--- src/rtl/branch_pkg.sv ---
// Shared opcode, state and width definitions for the execute-stage branch resolver.
// Optional statistics counters in branch_resolve are enabled by BRANCH_STATS_EN.
package branch_pkg;

  localparam int PC_WIDTH = 32;

  localparam logic [4:0] OP_J   = 5'b00001;
  localparam logic [4:0] OP_BNE = 5'b00010;
  localparam logic [4:0] OP_JAL = 5'b00011;
  localparam logic [4:0] OP_JR  = 5'b00100;
  localparam logic [4:0] OP_BLT = 5'b00110;
  localparam logic [4:0] OP_BEX = 5'b10110;

  typedef enum logic {
    ST_IDLE  = 1'b0,
    ST_FLUSH = 1'b1
  } state_t;

  function automatic logic is_ctrl_flow(input logic [4:0] op);
    return (op == OP_J) || (op == OP_BNE) || (op == OP_JAL) ||
           (op == OP_JR) || (op == OP_BLT) || (op == OP_BEX);
  endfunction

endpackage

--- src/rtl/branch_target_gen.sv ---
// Combinational redirect-target mux: PC-relative add for conditional branches,
// absolute field for j/jal/bex and register value for jr.
module branch_target_gen
  import branch_pkg::*;
#(
  parameter int PC_W = PC_WIDTH
) (
  input  logic [4:0]      opcode,
  input  logic [PC_W-1:0] pc_plus1,
  input  logic [16:0]     imm17,
  input  logic [26:0]     target27,
  input  logic [PC_W-1:0] rd_val,
  output logic [PC_W-1:0] target
);

  logic [PC_W-1:0] imm_sext;
  logic [PC_W-1:0] tgt_zext;

  assign imm_sext = {{(PC_W-17){imm17[16]}}, imm17};
  assign tgt_zext = {{(PC_W-27){1'b0}}, target27};

  // Relative adds wrap modulo 2^PC_W; no overflow is reported.
  always_comb begin
    target = tgt_zext;
    case (opcode)
      OP_BNE, OP_BLT: target = pc_plus1 + imm_sext;
      OP_JR:          target = rd_val;
      default:        target = tgt_zext;
    endcase
  end

endmodule

--- src/rtl/branch_resolve.sv ---
// Execute-stage branch resolver: decides taken/not-taken, registers the redirect PC
// and holds flush for FLUSH_CYCLES unstalled cycles. BRANCH_STATS_EN adds counters.
//
// state    | meaning
// ST_IDLE  | evaluate execute-stage instruction on unstalled edges
// ST_FLUSH | squash F/D; counter counts remaining unstalled flush cycles
module branch_resolve
  import branch_pkg::*;
#(
  parameter int FLUSH_CYCLES = 2,
  parameter int PC_W         = PC_WIDTH
) (
  input  logic            clock,
  input  logic            reset,
  input  logic            ex_valid,
  input  logic            stall,
  input  logic [4:0]      opcode,
  input  logic            lt,
  input  logic            eq,
  input  logic [PC_W-1:0] pc_plus1,
  input  logic [16:0]     imm17,
  input  logic [26:0]     target27,
  input  logic [PC_W-1:0] rd_val,
  input  logic            rstatus_nz,
`ifdef BRANCH_STATS_EN
  output logic [31:0]     stat_branches,
  output logic [31:0]     stat_taken,
`endif
  output logic            redirect,
  output logic [PC_W-1:0] redirect_pc,
  output logic            flush,
  output logic            busy
);

  localparam int CNT_W = (FLUSH_CYCLES > 1) ? $clog2(FLUSH_CYCLES) : 1;
  localparam logic [CNT_W-1:0] CNT_LOAD = CNT_W'(FLUSH_CYCLES - 1);

  state_t          state;
  logic [CNT_W-1:0] cnt;
  logic            taken;
  logic [PC_W-1:0] target;
  logic            evaluate;

  branch_target_gen #(.PC_W(PC_W)) u_target (
    .opcode   (opcode),
    .pc_plus1 (pc_plus1),
    .imm17    (imm17),
    .target27 (target27),
    .rd_val   (rd_val),
    .target   (target)
  );

  // With lt and eq both set, eq decides bne and lt decides blt.
  always_comb begin
    taken = 1'b0;
    case (opcode)
      OP_BNE:             taken = !eq;
      OP_BLT:             taken = lt;
      OP_J, OP_JAL, OP_JR: taken = 1'b1;
      OP_BEX:             taken = rstatus_nz;
      default:            taken = 1'b0;
    endcase
  end

  assign evaluate = (state == ST_IDLE) && ex_valid && !stall;

  always_ff @(posedge clock) begin
    if (reset) begin
      state       <= ST_IDLE;
      cnt         <= '0;
      redirect    <= 1'b0;
      redirect_pc <= '0;
      flush       <= 1'b0;
      busy        <= 1'b0;
    end else begin
      redirect <= 1'b0;
      if (!stall) begin
        case (state)
          ST_IDLE: begin
            if (ex_valid && taken) begin
              redirect    <= 1'b1;
              redirect_pc <= target;
              flush       <= 1'b1;
              busy        <= 1'b1;
              cnt         <= CNT_LOAD;
              state       <= ST_FLUSH;
            end
          end
          ST_FLUSH: begin
            if (cnt == '0) begin
              flush <= 1'b0;
              busy  <= 1'b0;
              state <= ST_IDLE;
            end else begin
              cnt <= cnt - 1'b1;
            end
          end
          default: state <= ST_IDLE;
        endcase
      end
    end
  end

`ifdef BRANCH_STATS_EN
  always_ff @(posedge clock) begin
    if (reset) begin
      stat_branches <= '0;
      stat_taken    <= '0;
    end else if (evaluate && is_ctrl_flow(opcode)) begin
      if (stat_branches != '1) stat_branches <= stat_branches + 1'b1;
      if (taken && stat_taken != '1) stat_taken <= stat_taken + 1'b1;
    end
  end
`endif

endmodule

--- config.mk ---
export PLATFORM = ihp-sg13g2
export DESIGN_NAME = branch_resolve
export DESIGN_NICKNAME = d
export VERILOG_FILES = /design/src/rtl/branch_pkg.sv /design/src/rtl/branch_target_gen.sv /design/src/rtl/branch_resolve.sv
export SDC_FILE = /design/constraint.sdc
export NUM_CORES = 1
export LEC_CHECK = 0
export BUFFER_PORTS_ARGS = -buffer_cell sg13g2_buf_2
export CAP_MARGIN = 20
export CORE_MARGIN = 20
export CORE_UTILIZATION = 55
export CTS_BUF_LIST = sg13g2_buf_2 sg13g2_buf_4 sg13g2_buf_8
export CTS_CLUSTER_SIZE = 4
export DETAILED_ROUTE_END_ITERATION = 7
export HOLD_SLACK_MARGIN = 0.06
export PLACE_DENSITY = 0.92
export SYNTH_ARGS = -nofsm -noshare
export SYNTH_HDL_FRONTEND = slang
export SYNTH_SLANG_ARGS = --single-unit
--- constraint.sdc ---
create_clock -name clock -period 2.9 [get_ports clock]
set_input_delay 0.29 -clock clock [delete_from_list [all_inputs] [get_ports clock]]
set_output_delay 0.29 -clock clock [all_outputs]
set_load 0.02 [all_outputs]
# Word-level counts from Yosys, hierarchy flattened
# Cells that the tools add are included.
[word_totals] ff_bits=36 inputBits=120 output_inout_bits=35 wordCells=35
[classes] n_addsub=2 eq_ne=8 mux=10 n_bitwise=2 reduce_logical=8
[op_table] op="32-bit case mux with 2 select lines" n=1
[op_table] op="32-bit adder" n=1
[op_table] op="5-bit by 2-bit == test with 1-bit output, second input constant" n=2
[op_table] op="5-bit by 3-bit == test with 1-bit output, second input constant" n=2
[op_table] op="1-bit case mux with 2 select lines" n=3
[op_table] op="3-bit AND reduction" n=2
[op_table] op="3-bit OR reduction" n=2
[op_table] op="5-bit by 1-bit == test with 1-bit output, second input constant" n=1
[op_table] op="5-bit == test, second input constant" n=1
[op_table] op="1-bit two-way mux" n=5
[op_table] op="1-bit case mux with 4 select lines" n=1
[op_table] op="2-bit by 1-bit != test with 1-bit output, second input constant" n=1
[op_table] op="2-bit != test, second input constant" n=1
[op_table] op="1-bit inverter" n=2
[op_table] op="2-bit AND reduction" n=1
[op_table] op="2-bit OR reduction" n=1
[op_table] op="1-bit logical AND" n=1
[op_table] op="1-bit zero test" n=1
[op_table] op="1-bit subtractor, second input constant" n=1

# Longest topological paths before layout
# Gate-level depths: netlist (run 1).
[depth] ltp_word=6 depth_mapped=15 mapped_depth_nobuf=12

# Modules after synthesis
# From an unflattened synthesis (run 1), not the netlist that was laid out.
[unflattened] hier_cells=483 hier_area_um2=6605.0
[by_module_without_submodules] mod="branch_resolve" instances=1 cells_each=170 area_each_um2=3387.5 seq_area_each_um2=1763.6
[by_module_without_submodules] mod="branch_target_gen" instances=1 cells_each=313 area_each_um2=3217.5 seq_area_each_um2=0.0

# Worst setup path after synthesis (run 1)
# OpenSTA, ideal clock, no wires.
[synth_timing] path_type="input -> register" from="input port pc_plus1[6]" to="register redirect_pc[30]" setup_ps=123 arrival_ps=1883 required_ps=2777 slack_ps=894 path_stages=14 n_path_buf=2 path_cell_list="xnor2_1 nor3_2 and4_2 a221oi_1 a21oi_2 a221oi_1 buf_4 a21oi_2 nor2_2 or4_1 buf_8 nor4_2 nor4_2 a21oi_1"
[synth_between] elab_chain_len=2
[synth_rtl] item="start, declared" line="branch_resolve.sv:20" rtl="input logic [PC_W-1:0] pc_plus1,"
[synth_rtl] item="32-bit adder" line="branch_target_gen.sv:26" rtl="OP_BNE, OP_BLT: target = pc_plus1 + imm_sext;"
[synth_rtl] item="32-bit case mux with 2 select lines" line="branch_target_gen.sv:25" rtl="case (opcode)"
[synth_rtl] item="end signal, assigned" line="branch_resolve.sv:82" rtl="redirect_pc <= target;"
[synth_rtl] item="end, declared" line="branch_resolve.sv:30" rtl="output logic [PC_W-1:0] redirect_pc,"
# No other way between the ends.
# A chain may end at the register's enable or synchronous reset.

# Final worst setup path (run 1)
[layout_timing] from="input port pc_plus1[6]" to="register redirect_pc[29]"
# Same word-level chain as after synthesis.

==> results of run 1 <==
[layout make-up]
type	instances	area share
clock inverters	4	0.00267
multi-input cells	426	0.522
flip-flops and latches	36	0.216
repair buffers	184	0.198
inverters	18	0.0122
tie cells	36	0.0321
clock buffers	9	0.0160
[path summary, 6_finish.rpt]
| check | startpoint | endpoint | cells after the start |
|---|---|---|---|
| max reg2reg | state | redirect_pc[18] | 7 |
| min | stall | cnt | 3 |
| min reg2reg | redirect_pc[0] | redirect_pc[0] | 2 |
| max | pc_plus1[6] | redirect_pc[29] | 13 |
[tightest hold or removal path, cell delays in order]
cell and delay [ns]:
buf_2 0.07, inv_1 0.03, a221oi_1 0.06
[synthesized netlist by cell type (5+ instances only)]
cell / number
a21o_1: 8
a21oi_1: 54
a221oi_1: 22
a22oi_1: 13
and2_1: 8
and3_1: 5
buf_1: 25
buf_2: 5
buf_4: 6
dfrbpq_1: 36
inv_1: 17
nand2_1: 50
nand2b_1: 9
nand3_1: 20
nand4_1: 9
nor2_1: 63
nor2b_1: 7
nor3_1: 22
nor3_2: 5
nor4_1: 8
o21ai_1: 50
or2_1: 13
or3_1: 5
xnor2_1: 21
xor2_1: 13
[power groups by stage]
stage | Combinational (mW) | Sequential [mW] | Clock [mW]
2_1_floorplan | 0.151 | 0.703 | 0
6_report | 0.272 | 0.689 | 0.249
4_1_cts | 0.268 | 0.689 | 0.250
3_5_place_dp | 0.266 | 0.698 | 0
5_1_grt | 0.296 | 0.689 | 0.270
3_3_place_gp | 0.256 | 0.697 | 0
[routing by layer]
layer,global-route usage,up-vias,part of all wire
Metal5,0,-,0
Metal2,0.302,2041,0.51
Metal4,0.00574,0,0.070
Metal3,0.164,229,0.42
Metal1,-,2216,-
[logic make-up (layout without fill, tap and decap cells)]
family          count (synthesis)  in the layout  synth area share
flops                          36             36             0.272
simple gates                  238            238             0.330
xor+xnor                       34             34            0.0761
compound gates                150            150             0.239
mux                             4              4            0.0112
other cells                     1             36           0.00112
buf+inv                        56            215            0.0710
[per-stage QoR]
step | hold slack, ns | cell area (um2) | instances
global placement | 0.299 | 8000 | 700
global route | 0.262 | 8150 | 713
CTS | 0.265 | 8150 | 713
floorplan | 0.295 | 6740 | 554
finish | 0.271 | 8150 | 713
detailed placement | 0.299 | 8000 | 700
[sequential cells by signal, summed over array words and instances (netlist names)]
| name | flops |
|---|---|
| busy | 1 |
| state | 1 |
| cnt | 1 |
| redirect | 1 |
| redirect_pc | 32 |
==> reports/metrics.sh, run 1 <==
ROWS=28
POWER.LEAKAGE_nW=244
BOUNDARYPINS=155
CTS-HOLD-FIX-BUFFERS=0
WORSTPATHBUFFERINVERTERCOUNT=1
GRT_FIRST_PASS_WIRELENGTH_MM=28.3
CTS-HTREE-LEVELS=3
DR_TOTAL_VIAS=4486
SYNTH_TOP_AREA_CELL='dfrbpq_1'
SYNTH-SEQ-CELLS=36
CTS_TREE='done'
WORSTPATHARRIVAL_NS=2.35
DRTITER0DRC=359
SYNTH_SEQ_AREA_SHARE=0.272
CLOCK-SINKS=36
SHARE_SEQ_OF_TOTAL_POWER=0.570
TRACK_USAGE=0.113
POST_SYNTH_INST_COUNT=519
WL_PER_CELL_UM=26.3
N_TAP_CELL=0
POWER_FRAC_CLOCK=0.206
CORE_UM2=11400
MEAN_SYN_CELL_AREA_UM2=12.5
FANOUT_VIOLATIONS=0
SETUP_SLACK_NS=0.644
CRIT_TOP_CELL='a221oi_1'
DESIGN.FINAL.NETS=831
WORST_PATH_LARGEST_CELL_DELAY_NS=0.34
CRIT_TYPE='in -> reg'
TNS_NS=0
METAL4WIRELENGTH_MM=1.30
CRITICAL_PATH.CELL_CHAIN='buf_2 > xnor2_1 > nor3_2 > and4_2 > a221oi_1 > a21oi_2 > a221oi_1 > a221oi_1 > or3_1 > nor4_2 > or3_1 > nand3_1 > a21oi_1'
ROUTE.DETAILED.VIAS_PER_INST=6.29
REGISTER_CELL_AREA_AFTER_LAYOUT_UM2=1760
SYNTH_FLOP_CELL='dfrbpq_1'
MAPPEDNETLISTAREA_UM2=6490
HOLD_PATH.CLASS='in -> reg'
NUMBER_OF_INSTANCES_RESIZED_DURING_POST_CTS_REPAIR=0
P_PER_AREA_nW_PER_UM2=148
SETUP_VIOL_COUNT_FINAL=0
ANTENNA_VIOLATIONS_BEFORE_REPAIR=0
VDD.IR_DROP.WORST_V=0.00315
FLOORPLAN.DIE.HEIGHT_UM=149
WORST-PATH-MAX-FANOUT=4
DRT_PASS1_ITERATIONS=4
MULTIINPUTGATEAREA_UM2=4260
WL_METAL2_MM=9.62
CLK_PATH_BUF_DEPTH=2
SLEW_HEADROOM=0.856
NUMBER_OF_MAX_SLEW_VIOLATIONS_IN_THE_FINAL_REPORT=0
POWER_SWITCHING_SHARE=0.241
SYNTH_WARNINGS=1
PRE_CTS_WS_NS=0.471
DIE-WIDTH_UM=149
CAP_VIOLATIONS=0
YOSYSUNIQUECELLTYPES=38
NUMBER_OF_GLOBAL_ROUTE_VIAS_BEFORE_REPAIR=4273
LATEST_CLOCK_ARRIVAL_WITHIN_THE_WORST_SKEW_PAIR_NS=0.23
POWER.NET_SWITCHING_mW=0.292
UNREPAIRED_SETUP_ENDPOINTS_AFTER_GLOBAL_ROUTING='false'
FINAL_CORE_UTILIZATION=0.713
TRITONCTS.NUM_BUFFERS=9
FINALHOLDVIOLCOUNT=0
POST-SYNTH-TOP-AREA-FRACTION=0.272
CPMAXSTAGEDELAYCELL='a221oi_1'
FINAL_ANTENNA_NET_COUNT=0
POST_SYNTH_MAIN_AREA_CONTRIBUTORS='dfrbpq_1, a21oi_1, nor2_1'
PLACE_CONGESTION=0.544
TIGHTESTPINTRANSITION_NS=0.360
TIMING.CRITICAL_PATH.MAX_DELAY_FAMILY='compound AO/OA/AOI/OAI gates'
FINAL.FILL_COUNT=603
FINAL.PERIOD_UTILIZATION=0.778
GRT_START_MAX_NET_PINS=9
POWER.COMBINATIONAL.FRACTION=0.225
FINAL_COMMON_CELL='buf_2'
GRT_OVERFLOW_TOTAL=0
AREA_DELTA_SYNTH_FINAL_PCT=25.6
DRIVE_ABOVE_1_SHARE=0.251
RUN_STATUS='finished, final reports clean'
CP_DATA_REQUIRED_TIME_NS=3.00
DRT-TOTAL-WL_MM=18.7
INTERNAL_POWER_mW=0.918
ANTENNADIODECOUNT=0
INITIAL_UTILIZATION=0.568
CLK_ROOT_BUFFER_CELL='buf_4'
REMAINING_DRC_ERRORS=0
TIMING.FINAL.CRIT_PERIOD_NS=2.26
DIE_FOOTPRINT_UM2=22100
FMAX_MHz=443
DP.FINAL_HPWL_MM=15.8
RRSETUPSLACK_NS=1.54
START_KIND='primary input'
WORST_SETUP_HOLD_PATH_CLK_SLEW_NS=0.04
IO_BUFFERS=154
FINAL.SETUP_SKEW_NS=0.00477
MOST_FREQUENT_CELLS_IN_THE_LAYOUT='buf_2, nor2_1, a21oi_1'
POST-CTS-SETUP-BUFFERS=0
METAL3ROUTEDLENGTH_MM=7.80
CRITICAL_PATH.ENDPOINT_TYPE='flop'
REPORT.POWER.TOTAL_mW=1.21
No activity file was read; power rests on OpenSTA's default activity.
==> inputs of run 2 (changes only) <==
--- a/config.mk
+++ b/config.mk
@@ -8,12 +8,12 @@
 export BUFFER_PORTS_ARGS = -buffer_cell sg13g2_buf_2
 export CAP_MARGIN = 20
 export CORE_MARGIN = 20
-export CORE_UTILIZATION = 55
+export CORE_UTILIZATION = 48
 export CTS_BUF_LIST = sg13g2_buf_2 sg13g2_buf_4 sg13g2_buf_8
 export CTS_CLUSTER_SIZE = 4
 export DETAILED_ROUTE_END_ITERATION = 7
 export HOLD_SLACK_MARGIN = 0.06
-export PLACE_DENSITY = 0.92
+export PLACE_DENSITY = 0.85
 export SYNTH_ARGS = -nofsm -noshare
 export SYNTH_HDL_FRONTEND = slang
 export SYNTH_SLANG_ARGS = --single-unit
==> constraint.sdc (replaced) <==
create_clock -name clock -period 1.95 [get_ports clock]
set_input_delay 0.195 -clock clock [delete_from_list [all_inputs] [get_ports clock]]
set_output_delay 0.195 -clock clock [all_outputs]
set_load 0.02 [all_outputs]
==> run 2 against run 1 <==
Total power up 51%. Utilization shrank 6.0 points. Combinational power rose by 60%. Via count is 2.3% higher. Routed wire length up 3.3%. Hold slack got worse by 0.082 ns. Sequential share of layout area fell by 1.0 points. Cell count is 6.2% higher. First-iteration DRC count down 15%. Critical endpoint is now redirect_pc[26]. Largest power group unchanged.
==> reports/metrics.sh, run 2 (synthesized netlist as in run 1, its figures left out) <==
RUN_STATUS='finished, final reports clean'
CTS-HOLD-FIX-BUFFERS=0
DR_TOTAL_VIAS=4590
FINAL_ANTENNA_NET_COUNT=0
LATEST_CLOCK_ARRIVAL_WITHIN_THE_WORST_SKEW_PAIR_NS=0.22
WL_PER_CELL_UM=25.6
AREA_DELTA_SYNTH_FINAL_PCT=32.0
WORST_PATH_LARGEST_CELL_DELAY_NS=0.23
PLACE_CONGESTION=0.523
CTS-HTREE-LEVELS=3
SLEW_HEADROOM=0.858
P_PER_AREA_nW_PER_UM2=213
CRIT_TOP_CELL='o21ai_1'
REGISTERS.TOP_BY_FF_COUNT='redirect_pc'
METAL3ROUTEDLENGTH_MM=7.74
GRT_START_MAX_NET_PINS=9
FIN_CELLS=757
SETUP_VIOL_COUNT_FINAL=0
START_KIND='primary input'
POWER.LEAKAGE_nW=324
WL_METAL2_MM=10.5
TIMING.FINAL.CRIT_PERIOD_NS=1.94
ANTENNADIODECOUNT=0
NUMBER_OF_MAX_SLEW_VIOLATIONS_IN_THE_FINAL_REPORT=0
ROWS=30
FINAL_COMMON_CELL='buf_2'
DRIVE_ABOVE_1_SHARE=0.251
FANOUT_VIOLATIONS=0
CRITICAL_PATH.CELL_CHAIN='buf_2 > a22oi_1 > o21ai_1 > buf_2 > a21o_1 > a21oi_2 > o21ai_1 > a221oi_1 > buf_2 > a21oi_2 > o21ai_1 > o21ai_1 > buf_1 > nor2_1 > nor4_1 > nor2_1'
CP_DATA_REQUIRED_TIME_NS=2.05
WORSTPATHARRIVAL_NS=2.05
PRE_CTS_WS_NS=-0.238
CRIT_TYPE='in -> reg'
CRITICAL_PATH.ENDPOINT_TYPE='flop'
TRACK_USAGE=0.104
FLOORPLAN.DIE.HEIGHT_UM=156
METAL4WIRELENGTH_MM=1.15
CORE_UM2=13100
FINAL.SETUP_SKEW_NS=0.00580
LARGEST_REGISTER_FFS=32
BOUNDARYPINS=155
GRT_OVERFLOW_TOTAL=0
USE_METAL3=0.145
DRT_PASS1_ITERATIONS=4
GRT_METAL2_USAGE=0.285
MOST_FREQUENT_CELLS_IN_THE_LAYOUT='buf_2, buf_1, nor2_1'
TRITONCTS.NUM_BUFFERS=9
INITIAL_UTILIZATION=0.495
DRT-TOTAL-WL_MM=19.3
DRTITER0DRC=305
NUMBER_OF_GLOBAL_ROUTE_VIAS_BEFORE_REPAIR=4326
TIMING.CRITICAL_PATH.MAX_DELAY_FAMILY='compound AO/OA/AOI/OAI gates'
DESIGN.FINAL.NETS=875
CAP_VIOLATIONS=0
N_TAP_CELL=0
GLOBALROUTE.BUSIESTLAYER='Metal2'
CLK_ROOT_BUFFER_CELL='buf_4'
DP.FINAL_HPWL_MM=16.4
FINAL.PERIOD_UTILIZATION=0.997
DIE-WIDTH_UM=156
WORST_SETUP_HOLD_PATH_CLK_SLEW_NS=0.04
CLOCK-SINKS=36
PLACED_CELLS_INCL_TAPS=734
IO_BUFFERS=154
FINAL_CORE_UTILIZATION=0.653
TIGHTESTPINTRANSITION_NS=0.355
FINAL.FILL_COUNT=729
SETUP_SLACK_NS=0.00544
CPMAXSTAGEDELAYCELL='o21ai_1'
WORST-PATH-MAX-FANOUT=4
ANTENNA_VIOLATIONS_BEFORE_REPAIR=0
WORSTPATHBUFFERINVERTERCOUNT=4
HOLD_PATH.CLASS='in -> reg'
METAL4_USAGE=0.00438
HOLD_WS_NS=0.189
CLK_PATH_BUF_DEPTH=2
REMAINING_DRC_ERRORS=0
ROUTE.DETAILED.VIAS_PER_INST=6.06
CTS_TREE='done'
DIE_FOOTPRINT_UM2=24400
VDD.IR_DROP.WORST_V=0.00594
FMAX_MHz=514
FINALHOLDVIOLCOUNT=0
UNREPAIRED_SETUP_ENDPOINTS_AFTER_GLOBAL_ROUTING='true'
GRT_FIRST_PASS_WIRELENGTH_MM=28.7
[run 2: cell types whose count changed in the layout (fill, tap and decap cells not counted), sizes merged]
cell	previous run	this run
buf	193	237
[run 2: metal layers]
| metal | vias up | part of all wire |
|---|---|---|
| Metal5 | - | 0 |
| Metal4 | 0 | 0.059 |
| Metal3 | 194 | 0.40 |
| Metal2 | 2092 | 0.54 |
| Metal1 | 2304 | - |
[run 2: layout make-up]
type                       instances  area, um2  share of cell area
clock inverter                     4       21.8             0.00254
inverter                          18       99.8              0.0117
timing repair buffer             228       2000               0.233
clock buffer                       9        131              0.0153
tie                               36        261              0.0305
multi-input combinational        426       4290               0.501
sequential                        36       1760               0.206
[run 2: final timing paths]
| kind | start | end | slack, ns | depth (start not counted) |
|---|---|---|---|---|
| worst min-delay path | stall | cnt | 0.19 | 3 |
| worst max register to register | state | redirect_pc[25] | 0.79 | 5 |
| worst min register to register | redirect_pc[0] | redirect_pc[0] | 0.32 | 2 |
| worst max-delay path | pc_plus1[0] | redirect_pc[26] | 0.005 | 16 |
[run 2: power by group]
part	internal (mW)	switching (mW)
Clock	0.175	0.185
Combinational	0.193	0.242
Sequential	1.02	0.00646
[run 2: repair_timing]
action,4_1_cts,5_1_grt
setup buffers,0,10
gates resized for setup,0,10
endpoints found under the setup margin,0,19
[run 2: worst min-delay path: cells and delay by family]
kind	cells	cell delay, ns
buffers and inverters	2	0.10
AOI/OAI and AO/OA	1	0.07
[run 2: per-stage QoR]
stage,TNS (ns),power [mW],area [um2]
floorplan,0,1.27,6740
global placement,-1.73,1.44,8250
detailed placement,-2.98,1.45,8250
CTS,0,1.80,8400
global route,-0.528,1.90,8560
finish,0,1.82,8560
